<file path="src/rtl/rx_word_fifo_pkg.sv">
// rtl/rx_word_fifo_pkg.sv - shared sizes, thresholds and flag decode for the RX word FIFO
package rx_word_fifo_pkg;

  localparam int DATA_WIDTH      = 32;
  localparam int ADDR_WIDTH      = 3;
  localparam int DEPTH           = 2 ** ADDR_WIDTH;
  localparam int ALMOST_FULL_TH  = 6;
  localparam int ALMOST_EMPTY_TH = 2;

  typedef struct packed {
    logic full;
    logic empty;
    logic almost_full;
    logic almost_empty;
  } fifo_flags_t;

  // Level flags as a pure function of an entry count, so the registered
  // flags can be computed from the next count on the same edge.
  function automatic fifo_flags_t decode_flags(input int unsigned count,
                                               input int unsigned depth,
                                               input int unsigned af_th,
                                               input int unsigned ae_th);
    fifo_flags_t f;
    f.full         = (count == depth);
    f.empty        = (count == 0);
    f.almost_full  = (count >= af_th);
    f.almost_empty = (count <= ae_th);
    return f;
  endfunction

endpackage

</file>
<file path="src/rtl/rx_word_fifo_if.sv">
// rtl/rx_word_fifo_if.sv - push/pop/status bundle between PHY RX, FIFO and consumer
interface rx_word_fifo_if
  import rx_word_fifo_pkg::*;
#(
  parameter int DATA_WIDTH = rx_word_fifo_pkg::DATA_WIDTH,
  parameter int ADDR_WIDTH = rx_word_fifo_pkg::ADDR_WIDTH
);

  logic [DATA_WIDTH-1:0] data_in;
  logic                  valid_in;
  logic                  pop;
  logic [DATA_WIDTH-1:0] data_out;
  logic                  valid_out;
  logic [ADDR_WIDTH:0]   fifo_count;
  logic                  full;
  logic                  empty;
  logic                  almost_full;
  logic                  almost_empty;
  logic                  overflow;
  logic                  underflow;

  // Producer/consumer side: drives pushes and pops, observes data and status.
  modport master (
    output data_in, valid_in, pop,
    input  data_out, valid_out, fifo_count, full, empty,
           almost_full, almost_empty, overflow, underflow
  );

  // FIFO side.
  modport slave (
    input  data_in, valid_in, pop,
    output data_out, valid_out, fifo_count, full, empty,
           almost_full, almost_empty, overflow, underflow
  );

endinterface

</file>
<file path="src/rtl/rx_fifo_mem.sv">
// rtl/rx_fifo_mem.sv - DEPTH x DATA_WIDTH register array, sync write, registered read
module rx_fifo_mem
  import rx_word_fifo_pkg::*;
#(
  parameter int DATA_WIDTH = rx_word_fifo_pkg::DATA_WIDTH,
  parameter int ADDR_WIDTH = rx_word_fifo_pkg::ADDR_WIDTH
) (
  input  logic                  clk_f,
  input  logic                  reset,
  input  logic                  we,
  input  logic [ADDR_WIDTH-1:0] waddr,
  input  logic [DATA_WIDTH-1:0] wdata,
  input  logic                  re,
  input  logic [ADDR_WIDTH-1:0] raddr,
  output logic [DATA_WIDTH-1:0] rdata
);

  localparam int DEPTH_L = 2 ** ADDR_WIDTH;

  logic [DATA_WIDTH-1:0] mem [DEPTH_L];

  // Storage write; contents deliberately survive reset (pointers flush them).
  always_ff @(posedge clk_f) begin
    if (we) begin
      mem[waddr] <= wdata;
    end
  end

  // Read register: loads only on a read, otherwise holds the last word.
  // A same-edge write to raddr (full push+pop) returns the old entry.
  always_ff @(posedge clk_f) begin
    if (reset) begin
      rdata <= '0;
    end else if (re) begin
      rdata <= mem[raddr];
    end
  end

endmodule

</file>
<file path="src/rtl/rx_word_fifo.sv">
// rtl/rx_word_fifo.sv - RX word FIFO: pointers, count, registered flags, sticky errors
module rx_word_fifo
  import rx_word_fifo_pkg::*;
#(
  parameter int DATA_WIDTH      = rx_word_fifo_pkg::DATA_WIDTH,
  parameter int ADDR_WIDTH      = rx_word_fifo_pkg::ADDR_WIDTH,
  parameter int ALMOST_FULL_TH  = rx_word_fifo_pkg::ALMOST_FULL_TH,
  parameter int ALMOST_EMPTY_TH = rx_word_fifo_pkg::ALMOST_EMPTY_TH
) (
  input  logic         clk_f,
  input  logic         reset,
  rx_word_fifo_if.slave bus
);

  localparam int DEPTH_L = 2 ** ADDR_WIDTH;

  logic [ADDR_WIDTH-1:0] wr_ptr;
  logic [ADDR_WIDTH-1:0] rd_ptr;
  logic [ADDR_WIDTH:0]   count;
  logic [ADDR_WIDTH:0]   count_next;
  logic                  push_ok;
  logic                  pop_ok;
  fifo_flags_t           flags;
  fifo_flags_t           flags_next;
  logic                  valid_out_r;
  logic                  overflow_r;
  logic                  underflow_r;

  // Accept decisions use the registered flags; a pop frees a slot on the
  // same edge, so a full FIFO still takes a push when it is also popped.
  always_comb begin
    push_ok    = bus.valid_in && (!flags.full || bus.pop);
    pop_ok     = bus.pop && !flags.empty;
    count_next = count + {{ADDR_WIDTH{1'b0}}, push_ok} - {{ADDR_WIDTH{1'b0}}, pop_ok};
    flags_next = decode_flags(32'(count_next), DEPTH_L, ALMOST_FULL_TH, ALMOST_EMPTY_TH);
  end

  // Pointers, count, flags, read strobe and sticky error bits.
  always_ff @(posedge clk_f) begin
    if (reset) begin
      wr_ptr      <= '0;
      rd_ptr      <= '0;
      count       <= '0;
      flags       <= decode_flags(0, DEPTH_L, ALMOST_FULL_TH, ALMOST_EMPTY_TH);
      valid_out_r <= 1'b0;
      overflow_r  <= 1'b0;
      underflow_r <= 1'b0;
    end else begin
      if (push_ok) begin
        wr_ptr <= wr_ptr + 1'b1;
      end
      if (pop_ok) begin
        rd_ptr <= rd_ptr + 1'b1;
      end
      count       <= count_next;
      flags       <= flags_next;
      valid_out_r <= pop_ok;
      if (bus.valid_in && flags.full && !bus.pop) begin
        overflow_r <= 1'b1;
      end
      if (bus.pop && flags.empty) begin
        underflow_r <= 1'b1;
      end
    end
  end

  rx_fifo_mem #(
    .DATA_WIDTH (DATA_WIDTH),
    .ADDR_WIDTH (ADDR_WIDTH)
  ) u_mem (
    .clk_f (clk_f),
    .reset (reset),
    .we    (push_ok && !reset),
    .waddr (wr_ptr),
    .wdata (bus.data_in),
    .re    (pop_ok && !reset),
    .raddr (rd_ptr),
    .rdata (bus.data_out)
  );

  assign bus.valid_out    = valid_out_r;
  assign bus.fifo_count   = count;
  assign bus.full         = flags.full;
  assign bus.empty        = flags.empty;
  assign bus.almost_full  = flags.almost_full;
  assign bus.almost_empty = flags.almost_empty;
  assign bus.overflow     = overflow_r;
  assign bus.underflow    = underflow_r;

endmodule

</file>
<file path="src/flat_wrapper.sv">
// flat-port wrapper written by rule: the top's interface ports become plain ports
module rx_word_fifo_flat import rx_word_fifo_pkg::*;
#(
  parameter int DATA_WIDTH      = rx_word_fifo_pkg::DATA_WIDTH,
  parameter int ADDR_WIDTH      = rx_word_fifo_pkg::ADDR_WIDTH,
  parameter int ALMOST_FULL_TH  = rx_word_fifo_pkg::ALMOST_FULL_TH,
  parameter int ALMOST_EMPTY_TH = rx_word_fifo_pkg::ALMOST_EMPTY_TH
)
  (clk_f, reset, bus_data_in, bus_valid_in, bus_pop, bus_data_out, bus_valid_out, bus_fifo_count, bus_full, bus_empty, bus_almost_full, bus_almost_empty, bus_overflow, bus_underflow);
  rx_word_fifo_if #(.DATA_WIDTH(DATA_WIDTH), .ADDR_WIDTH(ADDR_WIDTH)) bus_i ();
  input  logic clk_f;
  input  logic reset;
  input wire logic [$bits(bus_i.data_in)-1:0] bus_data_in;
  input wire logic [$bits(bus_i.valid_in)-1:0] bus_valid_in;
  input wire logic [$bits(bus_i.pop)-1:0] bus_pop;
  output wire logic [$bits(bus_i.data_out)-1:0] bus_data_out;
  output wire logic [$bits(bus_i.valid_out)-1:0] bus_valid_out;
  output wire logic [$bits(bus_i.fifo_count)-1:0] bus_fifo_count;
  output wire logic [$bits(bus_i.full)-1:0] bus_full;
  output wire logic [$bits(bus_i.empty)-1:0] bus_empty;
  output wire logic [$bits(bus_i.almost_full)-1:0] bus_almost_full;
  output wire logic [$bits(bus_i.almost_empty)-1:0] bus_almost_empty;
  output wire logic [$bits(bus_i.overflow)-1:0] bus_overflow;
  output wire logic [$bits(bus_i.underflow)-1:0] bus_underflow;
  assign bus_i.data_in = bus_data_in;
  assign bus_i.valid_in = bus_valid_in;
  assign bus_i.pop = bus_pop;
  assign bus_data_out = bus_i.data_out;
  assign bus_valid_out = bus_i.valid_out;
  assign bus_fifo_count = bus_i.fifo_count;
  assign bus_full = bus_i.full;
  assign bus_empty = bus_i.empty;
  assign bus_almost_full = bus_i.almost_full;
  assign bus_almost_empty = bus_i.almost_empty;
  assign bus_overflow = bus_i.overflow;
  assign bus_underflow = bus_i.underflow;
  rx_word_fifo #(.DATA_WIDTH(DATA_WIDTH), .ADDR_WIDTH(ADDR_WIDTH), .ALMOST_FULL_TH(ALMOST_FULL_TH), .ALMOST_EMPTY_TH(ALMOST_EMPTY_TH)) u_core (.clk_f(clk_f), .reset(reset), .bus(bus_i));
endmodule
</file>
<file path="config.mk">
export PLATFORM = ihp-sg13g2
export DESIGN_NAME = rx_word_fifo_flat
export DESIGN_NICKNAME = d
export VERILOG_FILES = /design/src/rtl/rx_word_fifo_pkg.sv /design/src/rtl/rx_word_fifo_if.sv /design/src/rtl/rx_fifo_mem.sv /design/src/rtl/rx_word_fifo.sv /design/src/flat_wrapper.sv
export SDC_FILE = /design/constraint.sdc
export NUM_CORES = 1
export LEC_CHECK = 0
export ABC_AREA = 1
export BUFFER_PORTS_ARGS = -buffer_cell sg13g2_buf_2
export CAP_MARGIN = 20
export CELL_PAD_IN_SITES_DETAIL_PLACEMENT = 0
export CELL_PAD_IN_SITES_GLOBAL_PLACEMENT = 1
export CORE_UTILIZATION = 25
export DETAILED_ROUTE_END_ITERATION = 10
export PLACE_DENSITY = 0.58
export SYNTH_ARGS = -nofsm -noshare
export SYNTH_HDL_FRONTEND = slang
export SYNTH_SLANG_ARGS = --single-unit
</file>
<file path="constraint.sdc">
create_clock -name clk_f -period 1.1 [get_ports clk_f]
set_input_delay 0.11 -clock clk_f [delete_from_list [all_inputs] [get_ports clk_f]]
set_output_delay 0.11 -clock clk_f [all_outputs]
set_load 0.02 [all_outputs]
</file>
======== Word level (Yosys, flattened, before mapping) ========
Memories as Yosys holds them, arrays and structs flattened. A register that Yosys moved wholly into a read port is not among the register bits.
Cells that the tools add are included.
word-level totals
  flip-flop bits (word level) ............. 17
  memory bits (writable) .................. 256
  input bits .............................. 36
  output and inout port bits .............. 43
  word-level logic and storage cells ...... 33
  memories kept ........................... 1
operators by class
  add/subtract/negate cells ............... 4
  magnitude comparators ................... 2
  eq/ne operators ......................... 1
  multiplexer cells ....................... 2
  reduce and logical (&&, ||, !) cells .... 13
memories
  memory            depth  width  read ports  clocked after memory_dff  write ports  line               text
  u_core.u_mem.mem  8      32     1           1                         1            rx_fifo_mem.sv:20  logic [DATA_WIDTH-1:0] mem [DEPTH_L];
operator list
  cell                                                               number
  logical AND 1 bit                                                  7
  adder 3 x 1 -> 3 bit, second input constant                        2
  adder 4 x 1 -> 4 bit                                               1
  equality test 4 bit, second input constant                         1
  greater-or-equal comparator 4 x 3 -> 1 bit, second input constant  1
  less-or-equal comparator 4 x 2 -> 1 bit, second input constant     1
  zero test 1 bit                                                    4
  zero test 4 bit                                                    1
  subtractor 4 x 1 -> 4 bit                                          1
  two-way mux 1 bit                                                  2
  logical OR 1 bit                                                   1

======== Logic depth before layout (Yosys ltp) ========
Gate-level depths: netlist of run 1.
  word-level depth ........................ 6
  mapped depth ............................ 12
  gate-level depth less buffers ........... 12

======== Cells and area by module ========
Synthesis of run 1 repeated with hierarchy kept, for this count alone.
unflattened totals
  cells, all modules ...................... 1,805
  area, all modules ....................... 29,935.8 um^2
modules (own cells, without submodules)
  module        instances  cells each  area an instance (um^2)  sequential area each (um^2)
  rx_fifo_mem   1          1,709       28,435.3                 14,108.8
  rx_word_fifo  1          96          1,500.5                  832.8

======== Worst setup path before layout of run 1 ========
OpenSTA, ideal clock, no wires.
  path type ............................... register to register
  from .................................... reg u_core.flags (netlist bit u_core.bus.full)
  to ...................................... mem u_core.u_mem.mem[6][13]
  library setup time ...................... 0.125 ns
  data arrival time ....................... 0.941 ns
  data required time ...................... 0.975 ns
  setup slack ............................. 0.034 ns
  cell stages (with the launch flop) ...... 11
  path buffers ............................ 2
  clock period less this slack ............ 1.066 ns
  cell sequence ........................... dfrbpq_1 a21oi_2 nand2_2 nor2_2 inv_1 nor2_2 nand2_2 buf_8 buf_4 nand2_1 o21ai_1
on the way
  word-level cells in the longest chain between the ends .. 6
RTL lines
  item                                     line                text
  from (decl)                              rx_word_fifo.sv:23  fifo_flags_t flags;
  from (signal assigned)                   rx_word_fifo.sv:44  flags <= decode_flags(0, DEPTH_L, ALMOST_FULL_TH, ALMOST_EMPTY_TH);
  from (signal assigned)                   rx_word_fifo.sv:56  flags <= flags_next;
  zero test 1 bit                          rx_word_fifo.sv:32  push_ok = bus.valid_in && (!flags.full || bus.pop);
  logical OR 1 bit                         rx_word_fifo.sv:32
  logical AND 1 bit                        rx_word_fifo.sv:32
  logical AND 1 bit                        rx_word_fifo.sv:73  .we (push_ok && !reset),
  two-way mux 1 bit                        rx_fifo_mem.sv:24   if (we) begin
  two-way mux 1 bit (implied by the code)  rx_fifo_mem.sv:25   mem[waddr] <= wdata;
  to (decl)                                rx_fifo_mem.sv:20
Every way passes these cells.

==> impl_metrics.ini, run 1 <==
[status]
status = complete, but fails checks
violations = setup timing

[hold_path]
holdPathStages = 3
hold_end = u_core.u_mem.rdata[30]
hold_start = reset
hold_class = in -> reg

[drt]
dr_wl_metal3_um = 27400
wl_metal4_um = 304
routedWlPerCell_um = 26.6
drc = 0
ant_nets = 0
wirelength_um = 56400
wl_metal2_um = 28700
avgViaCountPerCell = 5.35
first_iter_violations = 388
via_count = 11400
first_pass_iters = 4

[logic_synthesis]
syn_inst = 1522
synth_comb_area_leader = simple AND/OR/NAND/NOR gates
netlist_top_cells_area = dfrbpq_1 59%, nand2_1 10%, o21ai_1 9.4%
synth_most_common_cell = nand2_1
syn-cell-area_mm2 = 0.0255
syn_area_per_cell_um2 = 16.8
synthSimpleGateAreaFrac_pct = 21.4
synthTopCellsByCount = 353 x nand2_1, 305 x dfrbpq_1, 265 x o21ai_1
synth_top_area_share_pct = 58.5
synth.mux.area_fraction_pct = 0
synth_top_area_cell = dfrbpq_1
synth_ff_type = dfrbpq_1
ys_seq_area_share_pct = 58.5
yosysUniqueCellTypes = 26
synth-compound-area-share_pct = 13.6
synthXorXnorAreaFrac_pct = 0.171
ys_ff_latch = 305
ys_warn_count = 1

[placement]
pre_cts_slack_ns = -0.135
dp_cells = 2029
routabilityCongestion = 0.465
dpl_cell_area_mm2 = 0.0304
portBuffers = 78
dpl.hpwl_um = 41900

[global_route]
busiest_layer = Metal2
use_metal2_pct = 12.6
grt_first_pass_wirelength_um = 84100
use_metal4_pct = 0
grt_overflow_total = 0
metal3_usage_pct = 10.6
grt_pass1_vias = 12000
grt_max_degree = 9
grtUsageTotal_pct = 5.77
antenna_found_initial = 0

[critical_path]
required_ns = 1.24
reg2reg_to = u_core.u_mem.rdata[0]
start_kind = register
path_cells = inv_4 > buf_8 > buf_16 > buf_1 > buf_4 > nand2b_1 > nand3_1 > a21oi_1 > o21ai_1 > a21oi_1
crit_fanout = 8
path_class = reg -> reg
cp.depth = 10
critical-path-top-delay-family = buffers and inverters
crit_path_frequent_cell = a21oi_1
r2r_slack_ns = -0.05
worst_setup_path_end_kind = register
cp_slowest_cell = dfrbpq_2
path_buf_inv = 5
crit_path_max_incr_delay_ns = 0.24
rr_worst_depth = 10
cp.arrival_ns = 1.30
r2r_start = u_core.rd_ptr[0]

[flow_run]
drv_cap = 0

[pwr]
p_int_mw = 28.0
p_sw_mw = 7.00
combPwrFrac_pct = 15.5
peakVddDrop_mv = 19.2
swShare_pct = 20.0
p_per_area_mw_per_mm2 = 976
p_seq_share_pct = 55.7
total_power_mw = 35.0
pwr-share-clk_pct = 28.8
p_leak_nw = 4360

[timing]
timing.hold.ws_ns = 0.116
slew-limit-headroom_pct = 89.6
period_share_pct = 105
setup_tns_ns = -1.95
worst_slew_pin_slew_ns = 0.260
final_hold_viol_count = 0
setup_ws_ns = -0.0530
grt_setup_unrepaired = yes
period_needed_ns = 1.15
setup_violations = 90
fin_skew_ns = 0.00738
drv_fanout = 0
max_freq_ghz = 0.867
drv_slew = 0

[floorplanning]
fp.dieArea_mm2 = 0.126
n_tap_cell = 0
io_pins = 79
rows = 84
die_w_um = 355
coreArea_mm2 = 0.101
initial_core_util_pct = 25.2
fp.dieH_um = 355

[clock_network]
path_clk_slew_ns = 0.03
numClockSinks = 305
cts.path.max_buffers = 3
cts-root-buf = buf_16
htreeDepth = 3
numCtsBuffers = 48
clk_latency_ns = 0.27
cts_tree = done

[cells_and_area]
fin_cells = 2121
final_cell_area_mm2 = 0.0359
drive_gt1_share_pct = 19.6
area_growth_pct = 40.5
utilization_pct = 35.4
nNetsFinal = 2156
n_antenna_cell = 0
-- power by group through the flow --
stage | Combinational, mW | Clock [mW] | Sequential, mW
2_1_floorplan | 3.04 | 0 | 19.4
3_3_place_gp | 4.63 | 0 | 19.5
3_5_place_dp | 4.71 | 0 | 19.6
4_1_cts | 4.98 | 10.3 | 19.5
5_1_grt | 6.07 | 10.7 | 19.7
6_report | 5.43 | 10.1 | 19.5
-- cell usage in the layout (no fill, tap or decap), types with 3 or more instances in the layout --
| cell | count |
|---|---|
| inv_1 | 45 |
| buf_16 | 117 |
| buf_1 | 72 |
| nor2_2 | 7 |
| dfrbpq_1 | 300 |
| nand2b_1 | 129 |
| nand3_1 | 162 |
| buf_8 | 84 |
| o21ai_1 | 265 |
| dfrbpq_2 | 5 |
| a22oi_1 | 26 |
| buf_4 | 26 |
| a21oi_1 | 80 |
| nor3_1 | 3 |
| a21oi_2 | 6 |
| nand2_2 | 53 |
| nand2_1 | 306 |
| inv_2 | 3 |
| nor2_1 | 5 |
| inv_4 | 5 |
| buf_2 | 107 |
| tiehi | 305 |
-- final cells by class --
cell class	count	area, um2
Fill cell	6459	65500
Sequential cell	305	15000
Multi-Input combinational cell	1050	9170
Timing Repair Buffer	357	6910
Clock buffer	50	2270
Tie cell	305	2210
Inverter	53	334
Clock inverter	1	5.44
-- kinds of logic (layout without fill, tap and decap cells) --
family / after synthesis / in the layout
flip-flops: 305 / 305
buffers and inverters: 166 / 461
XOR/XNOR: 3 / 3
other: 1 / 305
AND/OR/NAND/NOR: 670 / 670
AO/OA/AOI/OAI: 377 / 377
-- worst max path at each step --
| stage | from | end | slack (ns) |
|---|---|---|---|
| floorplan | u_core.bus.full | u_core.u_mem.mem[6][13] | 0.03 |
| global placement | u_core.rd_ptr[1] | u_core.u_mem.rdata[6] | -0.10 |
| detailed placement | u_core.rd_ptr[1] | u_core.u_mem.rdata[10] | -0.13 |
| CTS | u_core.bus.full | u_core.u_mem.mem[1][16] | -0.06 |
| global route | u_core.bus.full | u_core.u_mem.mem[5][13] | -0.18 |
| finish | u_core.rd_ptr[0] | u_core.u_mem.rdata[0] | -0.05 |
-- per-layer routing --
layer   vias up  share of wire, %
Metal1     6247                 -
Metal2     5023                51
Metal3       80                49
Metal4        0              0.54
Metal5        -                 0
-- registers in the layout, indices dropped and copies added (netlist names) --
register	flops
u_core.u_mem.mem	256
u_core.u_mem.rdata	32
u_core.bus.fifo_count	4
u_core.rd_ptr	3
u_core.wr_ptr	3
u_core.bus.almost_empty	1
u_core.bus.almost_full	1
u_core.bus.empty	1
u_core.bus.full	1
u_core.bus.overflow	1
u_core.bus.underflow	1
u_core.bus.valid_out	1
-- tightest hold or removal path, cell delays in order --
cell     delay [ns]
buf_2          0.08
buf_4          0.13
a21oi_1        0.04
-- timing repair --
item | 4_1_cts | 5_1_grt
hold endpoints to repair | 1 | 0
pin swaps | 32 | 60
hold buffers | 1 | 0
resized for setup | 74 | 230
endpoints found under the setup margin | 215 | 280
setup buffers | 28 | 22
Note: power is estimated with default switching activity, not from simulation.
==> run 2, diff against run 1 <==
--- a/config.mk
+++ b/config.mk
@@ -5,14 +5,13 @@
 export SDC_FILE = /design/constraint.sdc
 export NUM_CORES = 1
 export LEC_CHECK = 0
-export ABC_AREA = 1
 export BUFFER_PORTS_ARGS = -buffer_cell sg13g2_buf_2
 export CAP_MARGIN = 20
 export CELL_PAD_IN_SITES_DETAIL_PLACEMENT = 0
 export CELL_PAD_IN_SITES_GLOBAL_PLACEMENT = 1
 export CORE_UTILIZATION = 25
 export DETAILED_ROUTE_END_ITERATION = 10
-export PLACE_DENSITY = 0.58
+export PLACE_DENSITY = 0.56
 export SYNTH_ARGS = -nofsm -noshare
 export SYNTH_HDL_FRONTEND = slang
 export SYNTH_SLANG_ARGS = --single-unit
==> impl_metrics.ini, run 2 <==
[flow_run]
drv_cap = 0

[timing]
final_hold_viol_count = 0
drv_fanout = 0
max_freq_ghz = 0.842
grt_setup_unrepaired = yes
fin_skew_ns = 0.0122
period_needed_ns = 1.19
drv_slew = 0
setup_violations = 214
worst_slew_pin_slew_ns = 0.239
timing.hold.ws_ns = 0.0874
setup_ws_ns = -0.0878
period_share_pct = 108
slew-limit-headroom_pct = 90.5

[placement]
pre_cts_slack_ns = -0.221
dpl.hpwl_um = 36900
routabilityCongestion = 0.472
portBuffers = 78

[logic_synthesis]
yosysUniqueCellTypes = 32
synth_top_area_share_pct = 58.1
synthTopCellsByCount = 315 x mux2_1, 305 x dfrbpq_1, 96 x nor2_1
synth_ff_type = dfrbpq_1
synth-compound-area-share_pct = 2.29
syn-cell-area_mm2 = 0.0257
ys_warn_count = 1
ys_ff_latch = 305
syn_area_per_cell_um2 = 25.4
synth_most_common_cell = mux2_1
synth_comb_area_leader = multiplexers
synthXorXnorAreaFrac_pct = 0.508
netlist_top_cells_area = dfrbpq_1 58%, mux2_1 22%, mux4_1 4.7%
ys_seq_area_share_pct = 58.1
syn_inst = 1011
synth_top_area_cell = dfrbpq_1
synth.mux.area_fraction_pct = 27.6
synthSimpleGateAreaFrac_pct = 6.00

[floorplanning]
fp.dieH_um = 356
initial_core_util_pct = 25.3
io_pins = 79
fp.dieArea_mm2 = 0.126
n_tap_cell = 0
rows = 84
coreArea_mm2 = 0.102
die_w_um = 356

[cells_and_area]
regMostFlops = u_core.u_mem.mem
final_cell_mix = 313 x mux2_1, 305 x tiehi, 301 x dfrbpq_1
multi_input_area_mm2 = 0.00983
n_antenna_cell = 0
utilization_pct = 33.9
drive_gt1_share_pct = 23.8
seq_area_mm2 = 0.0149
nNetsFinal = 1591
area_growth_pct = 34.1
largest_reg_flops = 256
layout.filler_cells = 6312
final_common_cell = mux2_1

[global_route]
busiest_layer = Metal2
grt_overflow_total = 0
use_metal4_pct = 0.00334
use_metal2_pct = 11.2
grt_pass1_vias = 9724
grt_max_degree = 9
antenna_found_initial = 0
metal3_usage_pct = 9.88
grt_first_pass_wirelength_um = 74900
grtUsageTotal_pct = 5.25

[pwr]
p_int_mw = 27.2
p_leak_nw = 4480
p_per_area_mw_per_mm2 = 953
p_seq_share_pct = 55.9
p_sw_mw = 5.71
combPwrFrac_pct = 13.6
peakVddDrop_mv = 18.4
swShare_pct = 17.4
pwr-share-clk_pct = 30.5

[critical_path]
required_ns = 1.26
cp.arrival_ns = 1.35
crit_fanout = 6
crit_path_frequent_cell = nand2b_2
cp_slowest_cell = dfrbpq_2
crit_path_max_incr_delay_ns = 0.18
path_cells = nand2b_2 > nand3_1 > nand2b_2 > nor3_2 > buf_8 > buf_1 > mux2_2
path_class = reg -> reg
worst_setup_path_end_kind = register
start_kind = register

[status]
status = complete, but fails checks
violations = setup timing

[clock_network]
clk_latency_ns = 0.28
cts_tree = done
path_clk_slew_ns = 0.02
cts.path.max_buffers = 3
cts-root-buf = buf_16
numClockSinks = 305
numCtsBuffers = 48
htreeDepth = 3

[drt]
drc = 0
avgViaCountPerCell = 5.47
first_iter_violations = 208
routedWlPerCell_um = 32.6
ant_nets = 0
via_count = 8519
first_pass_iters = 4
wirelength_um = 50800

[hold_path]
hold_class = in -> reg
[run 2: power groups by stage]
stage	clock network, mW	logic [mW]	registers, mW
after floorplan	0	2.78	18.4
after global placement	0	3.87	18.5
after detailed placement	0	3.89	18.5
after CTS	10.2	4.26	18.4
after global routing	10.6	4.85	18.5
final	10.0	4.46	18.4
[run 2: layer usage]
metal	vias to the layer above	routed length, um
Metal1	4654	-
Metal2	3841	25100
Metal5	-	0
Metal3	24	25600
Metal4	0	95
[run 2: per-stage QoR]
step / setup TNS [ns] / cell area (um2) / std cells / power [mW]
after floorplan: -11.67 / 28000 / 1315 / 21.1
after global placement: -37.47 / 29900 / 1468 / 22.4
after detailed placement: -35.83 / 29900 / 1468 / 22.4
after CTS: -12.24 / 33300 / 1534 / 32.9
after global routing: -20.75 / 34500 / 1556 / 34.0
final: -9.44 / 34500 / 1556 / 32.9
[run 2: timing repair]
action,in CTS,in global routing
setup buffers,18,24
pin swaps,17,19
hold endpoints to repair,0,1
resized for setup,92,86
setup endpoints to repair,273,278
hold buffers,0,1
[run 2: path summary, 6_finish.rpt]
path / start / end / slack [ns] / cells after the start
worst max-delay path: u_core.bus.full / u_core.u_mem.mem[5][0] / -0.09 / 7
worst min register to register: u_core.bus.overflow / u_core.bus.overflow / 0.29 / 2
worst max register to register: u_core.bus.full / u_core.u_mem.mem[5][0] / -0.09 / 7
worst min-delay path: bus_data_in[28] / u_core.u_mem.mem[3][28] / 0.09 / 2
[run 2: worst max-delay path: cells and delay by family, from the launching register on]
kind / cells / cell delay, ns
multiplexers: 1 / 0.17
AND/OR/NAND/NOR: 4 / 0.48
flip-flops: 1 / 0.18
buffers and inverters: 2 / 0.24
[run 2: logic make-up after synthesis]
kind of cell    Yosys count
other cells               1
simple gates            179
flops                   305
compound gates           50
mux                     355
xor+xnor                  9
buf+inv                 112
[run 2: cell type report]
type                    count  area share, %
flip-flops and latches    305           43.4
multi-input cells         593           28.5
repair buffers            294           15.0
clock buffers              50           6.58
tie cells                 305           6.42
inverters                   8          0.142
clock inverters             1         0.0158
==> run 3, diff against run 2 <==
--- a/config.mk
+++ b/config.mk
@@ -9,6 +9,7 @@
 export CAP_MARGIN = 20
 export CELL_PAD_IN_SITES_DETAIL_PLACEMENT = 0
 export CELL_PAD_IN_SITES_GLOBAL_PLACEMENT = 1
+export CORE_ASPECT_RATIO = 1.1
 export CORE_UTILIZATION = 25
 export DETAILED_ROUTE_END_ITERATION = 10
 export PLACE_DENSITY = 0.56
==> impl_metrics.ini, run 3 (synthesis gave the netlist of run 2 again) <==
[status]
status = complete, but fails checks
violations = setup timing

[timing]
slew-limit-headroom_pct = 91.7
setup_tns_ns = -1.55
timing.hold.ws_ns = 0.0743
period_share_pct = 104
max_freq_ghz = 0.872
worst_slew_pin_slew_ns = 0.208
final_hold_viol_count = 0
period_needed_ns = 1.15
setup_violations = 136
drv_slew = 0
setup_ws_ns = -0.0464
fin_skew_ns = 0.00537
drv_fanout = 0
grt_setup_unrepaired = yes

[drt]
via_count = 8537
first_pass_iters = 4
ant_nets = 0
drc = 0
first_iter_violations = 205
wirelength_um = 51400
avgViaCountPerCell = 5.50
routedWlPerCell_um = 33.1

[placement]
portBuffers = 78
dpl_cell_area_mm2 = 0.0301
dpl.hpwl_um = 37600
pre_cts_slack_ns = -0.227
routabilityCongestion = 0.471
dp_cells = 1455

[clock_network]
clk_latency_ns = 0.27
cts-root-buf = buf_16
numCtsBuffers = 48
numClockSinks = 305
cts.path.max_buffers = 3
path_clk_slew_ns = 0.03
htreeDepth = 3
cts_tree = done

[critical_path]
required_ns = 1.26
path_class = reg -> reg
crit_fanout = 8
r2r_slack_ns = -0.05
worst_setup_path_end_kind = register
critPathLaunch = u_core.rd_ptr[0]
reg2reg_to = u_core.u_mem.rdata[1]
worstSetupEndpoint = u_core.u_mem.rdata[1]
start_kind = register
rr_worst_depth = 7
r2r_start = u_core.rd_ptr[0]
cp.arrival_ns = 1.30

[cells_and_area]
final_common_cell = mux2_1
regMostFlops = u_core.u_mem.mem
largest_reg_flops = 256
layout.filler_cells = 6325
area_growth_pct = 33.5
fin_cells = 1553
nNetsFinal = 1588
drive_gt1_share_pct = 24.1
final_cell_mix = 314 x mux2_1, 305 x tiehi, 301 x dfrbpq_1
utilization_pct = 33.8
final_cell_area_mm2 = 0.0343
n_antenna_cell = 0

[hold_path]
hold_class = in -> reg
hold_start = bus_valid_in

[global_route]
grt_first_pass_wirelength_um = 75800
antenna_found_initial = 0
grt_overflow_total = 0
grt_pass1_vias = 9630
grtUsageTotal_pct = 5.35
grt_max_degree = 9

[floorplanning]
coreArea_mm2 = 0.102
die_w_um = 341
fp.dieH_um = 371
initial_core_util_pct = 25.3
io_pins = 79
rows = 88
fp.dieArea_mm2 = 0.127
n_tap_cell = 0

[pwr]
peakVddDrop_mv = 9.90
p_per_area_mw_per_mm2 = 960
total_power_mw = 32.9
p_leak_nw = 4480

[flow_run]
drv_cap = 0
run 3: cell types whose count changed in the layout (fill, tap and decap cells not counted), moves of 4 or more:
cell / change
buf_1: +4
buf_8: +22
nor2_2: +9
buf_16: -13
nor2_1: -9
buf_4: -5
buf_2: -11
run 3: repair_timing:
item / CTS / global route
pin swaps: 20 / 25
setup endpoints to repair: 278 / 293
hold buffers: 1 / 0
gates resized for setup: 96 / 70
hold endpoints to repair: 1 / 0
setup buffers: 18 / 35
run 3: power breakdown:
part           switching (mW)  total, mW  internal [mW]
Sequential              0.662       18.4           17.7
Combinational            1.64       4.46           2.82
Clock                    3.47       10.1           6.62
run 3: how the worst min path moves through the flow:
| stage | depth (start not counted) | end | slack [ns] |
|---|---|---|---|
| 2_1_floorplan | 1 | u_core.u_mem.mem[1][10] | 0.30 |
| 4_1_cts | 3 | u_core.bus.overflow | 0.03 |
| 3_3_place_gp | 2 | u_core.wr_ptr[0] | 0.26 |
| 3_5_place_dp | 2 | u_core.wr_ptr[0] | 0.27 |
| 5_1_grt | 3 | u_core.bus.overflow | 0.04 |
| 6_report | 3 | u_core.bus.overflow | 0.07 |
run 3: final cells by class:
| type | instances | area (um2) | area share (%) |
|---|---|---|---|
| clock buffer | 50 | 2270 | 6.61 |
| clock inverter | 1 | 5.44 | 0.0159 |
| inverter | 8 | 49.0 | 0.143 |
| multi-input combinational | 593 | 9880 | 28.8 |
| sequential | 305 | 14900 | 43.6 |
| tie | 305 | 2210 | 6.45 |
| timing repair buffer | 291 | 4940 | 14.4 |
run 3: layer usage:
metal | track usage [%] | share of wire (%) | wire [um] | vias to the layer above
Metal2 | 11.9 | 51 | 26100 | 3856
Metal3 | 9.66 | 49 | 25100 | 28
Metal4 | 0 | 0.26 | 132 | 0
Metal5 | 0 | 0 | 0 | -
Metal1 | - | - | - | 4653
run 3: worst max-delay path: stages (launching register included):
cell and delay [ns]:
dfrbpq_2 0.21, buf_8 0.09, buf_16 0.08, buf_16 0.08, mux4_1 0.21, nor2b_2 0.04, nor4_2 0.20, a21o_1 0.12
